===== config.mk =====
export PLATFORM = asap7
export DESIGN_NAME = dffmem_bank
export DESIGN_NICKNAME = d
export VERILOG_FILES = /design/src/rtl/dffmem_bank.sv
export SDC_FILE = /design/constraint.sdc
export NUM_CORES = 1
export LEC_CHECK = 0
export ABC_AREA = 1
export BUFFER_PORTS_ARGS = -buffer_cell BUFx2_ASAP7_75t_R
export CORE_ASPECT_RATIO = 0.5
export CORE_MARGIN = 1
export CORE_UTILIZATION = 65
export CORNER = WC
export DETAILED_ROUTE_END_ITERATION = 10
export GPL_TIMING_DRIVEN = 0
export PLACE_DENSITY = 0.86
export SLEW_MARGIN = 20
export SYNTH_ARGS = -nofsm -noshare
export SYNTH_HDL_FRONTEND = slang
export SYNTH_SLANG_ARGS = --single-unit

===== constraint.sdc =====
# times in ps, capacitances in fF
create_clock -name clk -period 1130 [get_ports clk]
set_clock_uncertainty 5 [all_clocks]
set_input_delay 0 -clock clk [delete_from_list [all_inputs] [get_ports clk]]
set_output_delay 0 -clock clk [all_outputs]
set_load 2 [all_outputs]

===== src/rtl/dffmem_bank.sv =====
// dffmem_bank: flip-flop register-file bank with byte enables, a registered
// write-first read port and a clear sequencer. Optional per-byte even parity
// is enabled by defining DFFMEM_PARITY_EN.
module dffmem_bank #(
    parameter int DATA_W = 16,
    parameter int ADDR_W = 3
) (
    input  logic                  clk,
    input  logic                  rst,
    input  logic                  we,
    input  logic [DATA_W/8-1:0]   be,
    input  logic [ADDR_W-1:0]     waddr,
    input  logic [DATA_W-1:0]     wdata,
    input  logic                  re,
    input  logic [ADDR_W-1:0]     raddr,
    input  logic                  clr_req,
    input  logic                  perr_inj,
    output logic [DATA_W-1:0]     rdata,
    output logic                  rvalid,
    output logic                  busy,
    output logic                  perr
);
    localparam int DEPTH = 2 ** ADDR_W;
    localparam int NB    = DATA_W / 8;

    typedef enum logic {IDLE, CLEAR} state_t;

    state_t                       state_q, state_d;
    logic [ADDR_W-1:0]            cnt_q, cnt_d;
    logic [DEPTH-1:0][DATA_W-1:0] mem_q, mem_d;
    logic [DATA_W-1:0]            rdata_q, rdata_d;
    logic                         rvalid_q, rvalid_d;
    logic                         perr_q, perr_d;
    logic                         acc;

    // A clear request sampled in IDLE takes priority over the access ports.
    assign acc = (state_q == IDLE) && !clr_req;

    always_comb begin
        state_d  = state_q;
        cnt_d    = cnt_q;
        mem_d    = mem_q;
        rdata_d  = rdata_q;
        rvalid_d = 1'b0;
        case (state_q)
            IDLE: begin
                if (clr_req) state_d = CLEAR;
            end
            CLEAR: begin
                mem_d[cnt_q] = '0;
                cnt_d        = cnt_q + ADDR_W'(1);
                if (cnt_q == ADDR_W'(DEPTH - 1)) state_d = IDLE;
            end
            default: state_d = IDLE;
        endcase
        if (acc && we) begin
            for (int i = 0; i < NB; i++) begin
                if (be[i]) mem_d[waddr][8*i +: 8] = wdata[8*i +: 8];
            end
        end
        // Reading from mem_d gives write-first bypass on address collision.
        if (acc && re) begin
            rdata_d  = mem_d[raddr];
            rvalid_d = 1'b1;
        end
    end

`ifdef DFFMEM_PARITY_EN
    logic [DEPTH-1:0][NB-1:0] par_q, par_d;
    logic [NB-1:0]            rd_bad;

    always_comb begin
        par_d  = par_q;
        rd_bad = '0;
        if (state_q == CLEAR) par_d[cnt_q] = '0;
        if (acc && we) begin
            for (int i = 0; i < NB; i++) begin
                if (be[i]) par_d[waddr][i] = (^wdata[8*i +: 8]) ^ perr_inj;
            end
        end
        for (int i = 0; i < NB; i++) begin
            rd_bad[i] = ^{par_d[raddr][i], mem_d[raddr][8*i +: 8]};
        end
        perr_d = acc && re && (|rd_bad);
    end

    always_ff @(posedge clk or posedge rst) begin
        if (rst) par_q <= '0;
        else     par_q <= par_d;
    end
`else
    logic unused_perr_inj;
    assign unused_perr_inj = perr_inj;
    assign perr_d          = 1'b0;
`endif

    always_ff @(posedge clk or posedge rst) begin
        if (rst) begin
            state_q  <= IDLE;
            cnt_q    <= '0;
            mem_q    <= '0;
            rdata_q  <= '0;
            rvalid_q <= 1'b0;
            perr_q   <= 1'b0;
        end else begin
            state_q  <= state_d;
            cnt_q    <= cnt_d;
            mem_q    <= mem_d;
            rdata_q  <= rdata_d;
            rvalid_q <= rvalid_d;
            perr_q   <= perr_d;
        end
    end

    assign rdata  = rdata_q;
    assign rvalid = rvalid_q;
    assign busy   = (state_q == CLEAR);
    assign perr   = perr_q;
endmodule


=== Word level (Yosys, flattened, before mapping) ===
Cells that the tools add are included.

* Add/sub/neg operators: 1
* Order comparisons: 5
* Equal/unequal tests: 1
* Multiplexer cells: 19
* Bitwise gates (word level): 3
* Reductions and logical operators: 6

{| class="wikitable"
|+ Operators by type and width
! kind !! number
|-
| 128-bit two-way mux || 5
|-
| 128-bit bitwise mux || 2
|-
| 16-bit demux with 3-bit select || 3
|-
| 128-bit AND || 1
|-
| 128-bit NOT || 1
|-
| 16-bit binary-select mux with 3-bit select || 1
|-
| 16-bit two-way mux || 3
|-
| 3-bit by 4-bit < comparator with 1-bit output (second input constant) || 3
|-
| 8-bit two-way mux || 1
|-
| 3-bit by 1-bit >= comparator with 1-bit output (second input constant) || 2
|-
| 1-bit logical AND || 5
|-
| 3-bit by 1-bit adder with 3-bit output (second input constant) || 1
|-
| 3-bit equality test (second input constant) || 1
|-
| 1-bit two-way mux || 3
|-
| 1-bit one-hot mux with 2 select lines || 1
|-
| 1-bit logical NOT || 1
|-
| 1-bit NOT || 1
|}

* Register bits: 149
* Bits of input ports: 30
* Word-level logic and storage cells: 47

=== Logic depth before layout (Yosys ltp) ===
Gate-level depths: netlist of run 1.

* Word-level depth: 15
* Mapped depth: 12
* Gate-level depth less buffers: 10

=== Least setup slack after synthesis of run 1 ===
No wires, ideal clock.

* Kind: reg-to-reg
* Start: register state_q, in the netlist busy
* End: register rdata_q[10], in the netlist rdata[10]
* Library setup time: 37.0 ps
* Arrival: 464.2 ps
* Data required time: 1088.0 ps
* Path slack: 623.8 ps
* Cell stages (with the launch flop): 12
* Buffers on the path: 3
* Period minus slack after synthesis: 506.2 ps
* Path through: DFFASRHQNx1 BUFx12f NAND3x2 NOR2x2 BUFx12f NAND2x2 BUFx3 AND2x2 OAI21x1 AOI21x1 NOR2x1 OAI21x1

* Longest elaborated chain between the ends: 9
* Elaborated cells on any way between the ends: 13

{| class="wikitable"
|+ Ends and longest elaborated chain
! element !! line !! RTL
|-
| start, declared || 28 || <nowiki>state_t state_q, state_d;</nowiki>
|-
| start signal, assigned || 106 || <nowiki>state_q <= state_d;</nowiki>
|-
| 128-bit two-way mux || 45 || <nowiki>case (state_q)</nowiki>
|-
| 128-bit bitwise mux || 58 || <nowiki>if (be[i]) mem_d[waddr][8*i +: 8] = wdata[8*i +: 8];</nowiki>
|-
| 128-bit two-way mux || 58 ||
|-
| 128-bit two-way mux || 56 || <nowiki>if (acc && we) begin</nowiki>
|-
| 128-bit bitwise mux || 58 ||
|-
| 128-bit two-way mux || 58 ||
|-
| 128-bit two-way mux || 56 ||
|-
| 16-bit binary-select mux with 3-bit select || 63 || <nowiki>rdata_d = mem_d[raddr];</nowiki>
|-
| 16-bit two-way mux (implied by the code) || 63 ||
|-
| end signal, assigned || 109 || <nowiki>rdata_q <= rdata_d;</nowiki>
|-
| end, declared || 31 || <nowiki>logic [DATA_W-1:0] rdata_q, rdata_d;</nowiki>
|}

Parallel ways exist; a longest one is shown, timed or not. The select of a mux whose other input is x is not followed.
A chain may end at the register's enable or synchronous reset.

=== Final worst setup path of run 1 ===
Ends and elaborated chain as after synthesis.

==> flow_summary.toml, run 1 <==
[status]
outcome = "completed"

[floorplan]
rows = 39
start_util_pct = 66.1
pin_count = 49
dieArea_um2 = 297
coreArea_um2 = 225
dieWidth_um = 23.4
die_h_um = 12.7

[synthesis]
ys_ff_latch = 149
synth_ff_type = "DFFASRHQNx1"
synthArstFlopShare_pct = 100
synth_common_cells = "207 x OAI21x1, 170 x NOR2x1, 149 x DFFASRHQNx1"
yosysWarnings = 1
synth-simple-area-share_pct = 23.5
ys_seq_area_share_pct = 38.0
synth_cell_types = 29
synthTopCellsByArea = "DFFASRHQNx1 38%, OAI21x1 16%, NOR2x1 10%, AOI21x1 6.6%, AO21x1 6.4%"
synth_compound_area_share_pct = 31.7
synth_top_area_share_pct = 38.0
yosysTopAreaCell = "DFFASRHQNx1"
synth_comb_area_leader = "compound AO/OA/AOI/OAI gates"
syn_area_per_cell_um2 = 0.138
yosysMostFrequentCell = "OAI21x1"
synthAdderAreaFrac_pct = 0
netlist_instances = 1075
synth-xor-area-share_pct = 0.216
syn_area_um2 = 149

[clock_tree]
cts_tree = "built"
cts_buffers = 17
clk-insertion-delay-late_ps = 118
cts.sinks = 149
cts_root_buf = "BUFx8"
clk_pin_slew_ps = 19
h-tree-depth = 4
cts.repair.resized = 0
cts_buffer_depth = 2

[sta]
period_needed_ps = 617
rsz0062_at_grt = "no"
setup_viol = 0
finalCritPeriodShare_pct = 54.6
fin_tns_setup_ps = 0
max_freq_mhz = 1620
slew_violations = 0
tightest_slew_ps = 173
maxSlewHeadroom_pct = 46.1
hold_viol = 0

[power]
p_leak_uw = 1.95
power_density_mw_per_mm2 = 2680
ir_drop_mv = 1.98

[setup_path]
crit_type = "reg -> reg"
crit_family = "simple AND/OR/NAND/NOR gates"
crit_buf_inv = 3
endpoint_kind = "flop"
worstPathCellList = "BUFx12f > NAND3x2 > NOR2x2 > NAND2x1 > INVx2 > NAND2x1 > AOI21x1 > OAI21x1 > OAI21x1 > OAI21x1 > BUFx2"
crit_path_start_kind = "flop"
crit_fanout = 8
crit_top_cell = "OAI21x1"
critPathArrivalTime_ps = 693
cp.required_ps = 1206
cp_slowest_stage_delay_ps = 103
critPathSlowestCell = "DFFASRHQNx1"

[routing]
drt_iter0_drc = 276
drc = 0
antenna_left = 0
wl_mm = 3.99
wl_per_cell_um = 2.74
drtPass1Iterations = 4
num_vias = 11800
vias_per_cell = 8.08

[global_routing]
overflow = 0
grtUsageTotal_pct = 16.4
grt_pass1_wl_mm = 5.98
grt_pass1_vias = 10400
grt_max_degree = 34

[layout]
num-fill-cells = 1002
n_antenna_cell = 0
area_delta_synth_final_pct = 17.8
final_cell_area_um2 = 175
finalNetCount = 1397
drive_above_1_share_pct = 23.1

[hold_path]
hold_path_class = "in -> reg"

[placement]
gp_congestion = 0.633
placed_cell_area_um2 = 162
io_buffers = 38
dpl.hpwl_mm = 2.91

[run]
cap_viol_max_count = 0
-- cells by family after synthesis --
family	Yosys count
AOI/OAI and AO/OA	421
and+or+nand+nor	360
DFF	149
buffers and inverters	141
xor gates and xnor gates	2
other	2
-- path summary, 6_finish.rpt --
kind / start / end / slack [ps] / cells past startpoint
setup / recovery: busy$_DFF_PP0_ / rdata[10]$_DFFE_PP0P_ / 513 / 11
hold / removal: we / mem_q[27]$_DFF_PP0_ / 1 / 6
setup reg to reg: busy$_DFF_PP0_ / rdata[10]$_DFFE_PP0P_ / 513 / 11
hold reg to reg: mem_q[86]$_DFF_PP0_ / mem_q[86]$_DFF_PP0_ / 97 / 2
max in group asynchronous: rst / mem_q[102]$_DFF_PP0_ / 861 / 10
min in group asynchronous: rst / mem_q[93]$_DFF_PP0_ / 7 / 6
-- routing by layer --
layer  up-vias  routed length [um]  track usage [%]
M5           4                  65             2.49
M6           0                   1                0
M7           -                   0                0
M4         129                 978             10.9
M1        4011                   -                -
M3        1320                1720             28.7
M2        6321                1230             39.6
-- cell type report --
type	count	area (um^2)	share of cell area, %
clock buffers	28	7.07	4.04
flip-flops and latches	149	56.5	32.3
inverters	66	3.08	1.76
repair buffers	125	10.3	5.88
tie cells	150	6.56	3.75
clock inverters	4	0.335	0.192
multi-input cells	783	82.3	47.0
well taps	78	2.27	1.30
plain buffers	75	6.62	3.78
-- per-stage QoR --
| stage | utilization (%) | setup WS (ps) | total power (uW) | hold WS, ps | std cells |
|---|---|---|---|---|---|
| global placement | 71.3 | 172 | 296 | 43.0 | 1339 |
| finish | 77.9 | 513 | 469 | 1.34 | 1458 |
| floorplan | - | 413 | 267 | 5.62 | 1223 |
| detailed placement | 72.0 | 556 | 300 | 14.6 | 1344 |
| global route | 77.9 | 499 | 480 | 1.54 | 1458 |
| CTS | 77.9 | 523 | 464 | 0.0387 | 1457 |
-- power breakdown --
part / total [uW] / leakage, uW / internal (uW) / switching (uW)
sequential: 136 / 0.283 / 124 / 12.3
clock: 158 / 0.156 / 104 / 54.0
combinational: 175 / 1.51 / 67.2 / 106
-- cell usage in the layout, fill, tap and decap left out, types with 5 or more instances in the layout --
master / count
AO21x1: 109
TIEHIx1: 149
NAND3x1: 32
BUFx2: 169
NAND2x1: 71
AND2x2: 65
BUFx3: 17
BUFx10: 5
AOI211x1: 20
AOI21x1: 84
OAI21x1: 207
BUFx16f: 20
NOR2x1: 170
INVx1: 58
INVx2: 6
DFFASRHQNx1: 149
AND3x1: 7
-- timing repair --
| action | in CTS | in global routing |
|---|---|---|
| setup buffers | 0 | 0 |
| hold buffers | 81 | 1 |
| hold endpoints to repair | 184 | 2 |
-- registers in the layout (all words and copies together), names as in the netlist --
| register | count |
|---|---|
| busy | 1 |
| rdata | 16 |
| mem_q | 128 |
| cnt_q | 3 |
| rvalid | 1 |
-- worst register-to-register path, stage by stage (launching register included) --
cell and delay (ps):
DFFASRHQNx1 103, BUFx12f 42, NAND3x2 59, NOR2x2 57
NAND2x1 91, INVx2 60, NAND2x1 38, AOI21x1 27
OAI21x1 27, OAI21x1 21, OAI21x1 23, BUFx2 29
Note: power is estimated with default switching activity, not from simulation.
==> inputs of run 2 (changes only) <==
--- a/config.mk
+++ b/config.mk
@@ -9,11 +9,11 @@
 export BUFFER_PORTS_ARGS = -buffer_cell BUFx2_ASAP7_75t_R
 export CORE_ASPECT_RATIO = 0.5
 export CORE_MARGIN = 1
-export CORE_UTILIZATION = 65
+export CORE_UTILIZATION = 63
 export CORNER = WC
 export DETAILED_ROUTE_END_ITERATION = 10
 export GPL_TIMING_DRIVEN = 0
-export PLACE_DENSITY = 0.86
+export PLACE_DENSITY = 0.83
 export SLEW_MARGIN = 20
 export SYNTH_ARGS = -nofsm -noshare
 export SYNTH_HDL_FRONTEND = slang
==> constraint.sdc (replaced) <==
# times in ps, capacitances in fF
create_clock -name clk -period 600 [get_ports clk]
set_clock_uncertainty 5 [all_clocks]
set_input_delay 0 -clock clk [delete_from_list [all_inputs] [get_ports clk]]
set_output_delay 0 -clock clk [all_outputs]
set_load 2 [all_outputs]
==> flow_summary.toml, run 2 (synthesis gave the netlist of run 1 again) <==
[status]
outcome = "completed"

[floorplan]
coreArea_um2 = 228
die_h_um = 12.9
dieArea_um2 = 305
start_util_pct = 65.1
dieWidth_um = 23.7
pin_count = 49
rows = 39

[setup_path]
rrSetupSlack_ps = 27
critPathArrivalTime_ps = 648
crit_top_cell = "BUFx2"
crit_family = "simple AND/OR/NAND/NOR gates"
crit_buf_inv = 4
crit_type = "reg -> reg"
r2r_end = "rdata[14]$_DFFE_PP0P_"
cp.required_ps = 675
crit_path_start_kind = "flop"
cp_slowest_stage_delay_ps = 86
worstPathCellList = "BUFx2 > INVx1 > NOR2x2 > AND2x2 > BUFx2 > NOR2x1 > AND2x2 > OAI21x1 > AOI21x1 > NOR2x1 > OAI21x1 > BUFx2"
cp_num_cells = 12
endpoint_kind = "flop"
rr_startpoint = "cnt_q[0]$_DFFE_PP0P_"
critPathSlowestCell = "DFFASRHQNx1"
worstRegToRegCells = 12
crit_fanout = 10

[sta]
slew_violations = 0
period_needed_ps = 573
finalCritPeriodShare_pct = 95.5
setup_viol = 0
final.setup.worst_slack_ps = 26.9
rsz0062_at_grt = "no"
fin_tns_setup_ps = 0
max_freq_mhz = 1740
hold_ws_ps = 4.75
maxSlewHeadroom_pct = 50.3
hold_viol = 0
tightest_slew_ps = 159

[placement]
placed_cell_area_um2 = 161
dpl.hpwl_mm = 2.97
dp.cells = 1342
place_ws_ps = 25.7
io_buffers = 38
gp_congestion = 0.645

[power]
ir_drop_mv = 5.17
power_density_mw_per_mm2 = 4990
p_leak_uw = 1.94

[routing]
top_layer = "M6"
drt_iter0_drc = 281
vias_per_cell = 8.12
drt-m2-wl_mm = 1.33
drc = 0
wl_m4_um = 941
wl_mm = 4.07
wl_m3_mm = 1.73
wl_per_cell_um = 2.79
drtPass1Iterations = 4
num_vias = 11800
antenna_left = 0

[hold_path]
hold_path_class = "in -> reg"
hold_end = "mem_q[101]$_DFF_PP0_"
whs_path_depth = 6
hold_path.startpoint = "wdata[5]"

[layout]
largest_register = "mem_q"
final_cell_mix = "207 x OAI21x1, 171 x BUFx2, 168 x NOR2x1"
register_area_um2 = 56.5
multi_input_area_um2 = 82.4
final_cell_area_um2 = 174
n_antenna_cell = 0
drive_above_1_share_pct = 23.1
area_delta_synth_final_pct = 17.5
finalNetCount = 1396
final_cell_count_no_fill = 1455
num-fill-cells = 1078
largest_register_ffs = 128
layout_commonest_cell = "OAI21x1"

[clock_tree]
cts_root_buf = "BUFx8"
cts.sinks = 149
clk-insertion-delay-late_ps = 115
cts_buffer_depth = 2
cts_tree = "built"
clk_pin_slew_ps = 19
cts_buffers = 17
h-tree-depth = 4

[global_routing]
grt_pass1_vias = 10300
grtUsageTotal_pct = 16.3
grt_max_degree = 47
grt_pass1_wl_mm = 5.97
overflow = 0

[run]
cap_viol_max_count = 0
-- run 2: cell types whose count changed in the layout (fill, tap and decap cells not counted), moves of 2 or more --
cell,previous run,this run
BUFx10,5,1
BUFx16f,20,17
BUFx2,169,171
BUFx24,0,2
BUFx8,4,7
INVx4,4,0
NOR2x1,170,168
NOR2x2,4,6
-- run 2: worst max-delay path by stage --
stage / slack [ps] / endpoint / from
after floorplan: 94 / rdata[10]$_DFFE_PP0P_ / busy$_DFF_PP0_
after global placement: 25 / rdata[4]$_DFFE_PP0P_ / busy$_DFF_PP0_
after detailed placement: 26 / rdata[4]$_DFFE_PP0P_ / busy$_DFF_PP0_
after CTS: 7 / rdata[14]$_DFFE_PP0P_ / busy$_DFF_PP0_
after global routing: 15 / rdata[6]$_DFFE_PP0P_ / busy$_DFF_PP0_
final: 27 / rdata[14]$_DFFE_PP0P_ / cnt_q[0]$_DFFE_PP0P_
-- run 2: routing by layer --
layer	up-vias	GRT usage [%]
M6	0	0
M2	6405	41.2
M1	4007	-
M5	8	2.44
M4	87	9.17
M3	1306	28.3
M7	-	0
-- run 2: timing repair --
item,CTS,global route
setup buffers,0,2
gates resized for setup,0,2
endpoints found under the setup margin,0,4
hold endpoints to repair,235,0
hold buffers,81,0
-- run 2: stage by stage --
step                power, uW  utilization (%)
finish                    870             76.5
global route              892             76.5
CTS                       862             76.4
detailed placement        563             70.8
global placement          556             70.2
floorplan                 501                -
-- run 2: worst min-delay path: stages --
cell	delay [ps]
BUFx2	23
BUFx2	29
BUFx2	30
NAND3x1	19
BUFx2	28
OAI21x1	14
-- run 2: area by class of cell --
cell class                      instances  area share (%)
Multi-Input combinational cell        783            47.2
Sequential cell                       149            32.4
Timing Repair Buffer                  124            5.74
Clock buffer                           28            3.93
Buffer                                 75            3.79
Tie cell                              150            3.76
Inverter                               66            1.78
Tap cell                               78            1.30
Clock inverter                          2          0.0836
-- run 2: power by group --
| group | switching, uW | internal, uW | leakage [uW] |
|---|---|---|---|
| Clock | 97.9 | 187 | 0.146 |
| Sequential | 23.7 | 233 | 0.283 |
| Combinational | 200 | 127 | 1.51 |
==> inputs of run 3 (changes only) <==
--- a/config.mk
+++ b/config.mk
@@ -9,11 +9,12 @@
 export BUFFER_PORTS_ARGS = -buffer_cell BUFx2_ASAP7_75t_R
 export CORE_ASPECT_RATIO = 0.5
 export CORE_MARGIN = 1
-export CORE_UTILIZATION = 63
+export CORE_UTILIZATION = 49
 export CORNER = WC
 export DETAILED_ROUTE_END_ITERATION = 10
 export GPL_TIMING_DRIVEN = 0
-export PLACE_DENSITY = 0.83
+export PLACE_DENSITY = 0.68
+export REMOVE_ABC_BUFFERS = 1
 export SLEW_MARGIN = 20
 export SYNTH_ARGS = -nofsm -noshare
 export SYNTH_HDL_FRONTEND = slang
==> flow_summary.toml, run 3 (synthesis gave the netlist of run 1 again) <==
[routing]
wl_mm = 3.67
vias_per_cell = 7.61
wl_per_cell_um = 2.48
drt_iter0_drc = 280
drtPass1Iterations = 4
drc = 0
antenna_left = 0
num_vias = 11200

[clock_tree]
cts_tree = "built"
cts_buffer_depth = 2
cts_buffers = 17
clk-insertion-delay-late_ps = 115
cts.sinks = 149
clk_pin_slew_ps = 18
cts_root_buf = "BUFx8"
h-tree-depth = 4

[placement]
gp_congestion = 0.558
placed_cell_area_um2 = 163
io_buffers = 46
dpl.hpwl_mm = 2.55

[power]
power_density_mw_per_mm2 = 4890
p_leak_uw = 2.09
finalPower_uw = 879
ir_drop_mv = 2.04

[setup_path]
worstRegToRegCells = 12
crit_path_start_kind = "flop"
worstPathCellList = "NAND3x2 > BUFx6f > NOR2x2 > BUFx10 > NAND2x2 > BUFx4f > BUFx4f > AND2x2 > OAI21x1 > AOI21x1 > NOR2x1 > OAI21x1"
crit_fanout = 11
crit_family = "buffers and inverters"
crit_type = "reg -> reg"
crit_buf_inv = 4
cp_slowest_stage_delay_ps = 120
critPathSlowestCell = "DFFASRHQNx1"
rr_startpoint = "busy$_DFF_PP0_"
rrSetupSlack_ps = 12
cp.required_ps = 672
endpoint_kind = "flop"
r2r_end = "rdata[14]$_DFFE_PP0P_"
critPathArrivalTime_ps = 660

[floorplan]
rows = 45
pin_count = 49
dieWidth_um = 26.6
die_h_um = 14.3
coreArea_um2 = 299
start_util_pct = 49.8
dieArea_um2 = 381

[global_routing]
grt_pass1_wl_mm = 5.62
overflow = 0
grt_max_degree = 32
grt_pass1_vias = 10100
grtUsageTotal_pct = 11.9

[sta]
setup_viol = 0
period_needed_ps = 588
fin_tns_setup_ps = 0
slew_violations = 0
max_freq_mhz = 1700
maxSlewHeadroom_pct = 29.6
tightest_slew_ps = 225
finalCritPeriodShare_pct = 98.1
hold_viol = 0

[status]
outcome = "completed"

[layout]
largest_register = "mem_q"
final_cell_area_um2 = 180
layout_commonest_cell = "OAI21x1"
n_antenna_cell = 0
final_cell_mix = "207 x OAI21x1, 166 x NOR2x1, 158 x BUFx2"
num-fill-cells = 1454
largest_register_ffs = 128
area_delta_synth_final_pct = 21.0
final_core_util_pct = 60.2
register_area_um2 = 56.5
drive_above_1_share_pct = 24.4
finalNetCount = 1404
multi_input_area_um2 = 83.0

[hold_path]
hold_end = "rdata[7]$_DFFE_PP0P_"
hold_path_class = "in -> reg"
hold_path.startpoint = "clr_req"
whs_path_depth = 6

[run]
cap_viol_max_count = 0
-- run 3: report_power, final --
part	internal (uW)	switching, uW
Sequential	233	26.9
Combinational	134	192
Clock	193	98.3
Total	560	317
-- run 3: how the worst max path moves through the flow --
stage,from,endpoint,slack [ps],depth (start not counted)
floorplan,busy$_DFF_PP0_,rdata[14]$_DFFE_PP0P_,-186,8
global placement,raddr[0],rdata[5]$_DFFE_PP0P_,-757,6
detailed placement,busy$_DFF_PP0_,rdata[14]$_DFFE_PP0P_,-135,11
CTS,busy$_DFF_PP0_,rdata[5]$_DFFE_PP0P_,3,13
global route,busy$_DFF_PP0_,rdata[14]$_DFFE_PP0P_,-2,12
finish,busy$_DFF_PP0_,rdata[14]$_DFFE_PP0P_,12,12
-- run 3: metrics by stage --
| stage | worst slack (ps) | instances | hold slack (ps) |
|---|---|---|---|
| 3_5_place_dp | -135 | 1333 | 21.7 |
| 5_1_grt | -1.92 | 1476 | 4.04 |
| 3_3_place_gp | -757 | 1284 | 42.2 |
| 2_1_floorplan | -186 | 1148 | 5.60 |
| 4_1_cts | 2.54 | 1461 | 0.0508 |
| 6_report | 11.5 | 1476 | 3.97 |
-- run 3: routing by layer --
metal  vias up  GRT usage, %  wire, um
M7           -             0         0
M6           0             0         0
M5           0          2.40        86
M4          78          2.69       383
M3         688          24.3      1880
M2        6439          28.3      1320
M1        4023             -         -
-- run 3: area by class of cell --
cell class,count,share of cell area (%)
Multi-Input combinational cell,783,46.2
Sequential cell,149,31.4
Timing Repair Buffer,207,11.5
Clock buffer,30,3.97
Tie cell,150,3.65
Inverter,66,1.78
Tap cell,90,1.46
Clock inverter,1,0.0405
-- run 3: tightest hold or removal path, delay by kind of cell --
family | cells | cell delay (ps)
and+or+nand+nor | 1 | 43
AOI/OAI and AO/OA | 2 | 32
buffers and inverters | 3 | 69
-- run 3: timing repair --
action,4_1_cts,5_1_grt
hold buffers,89,3
pin swaps,2,4
setup buffers,8,12
gates resized for setup,8,7
setup endpoints to repair,59,13
hold endpoints to repair,196,3
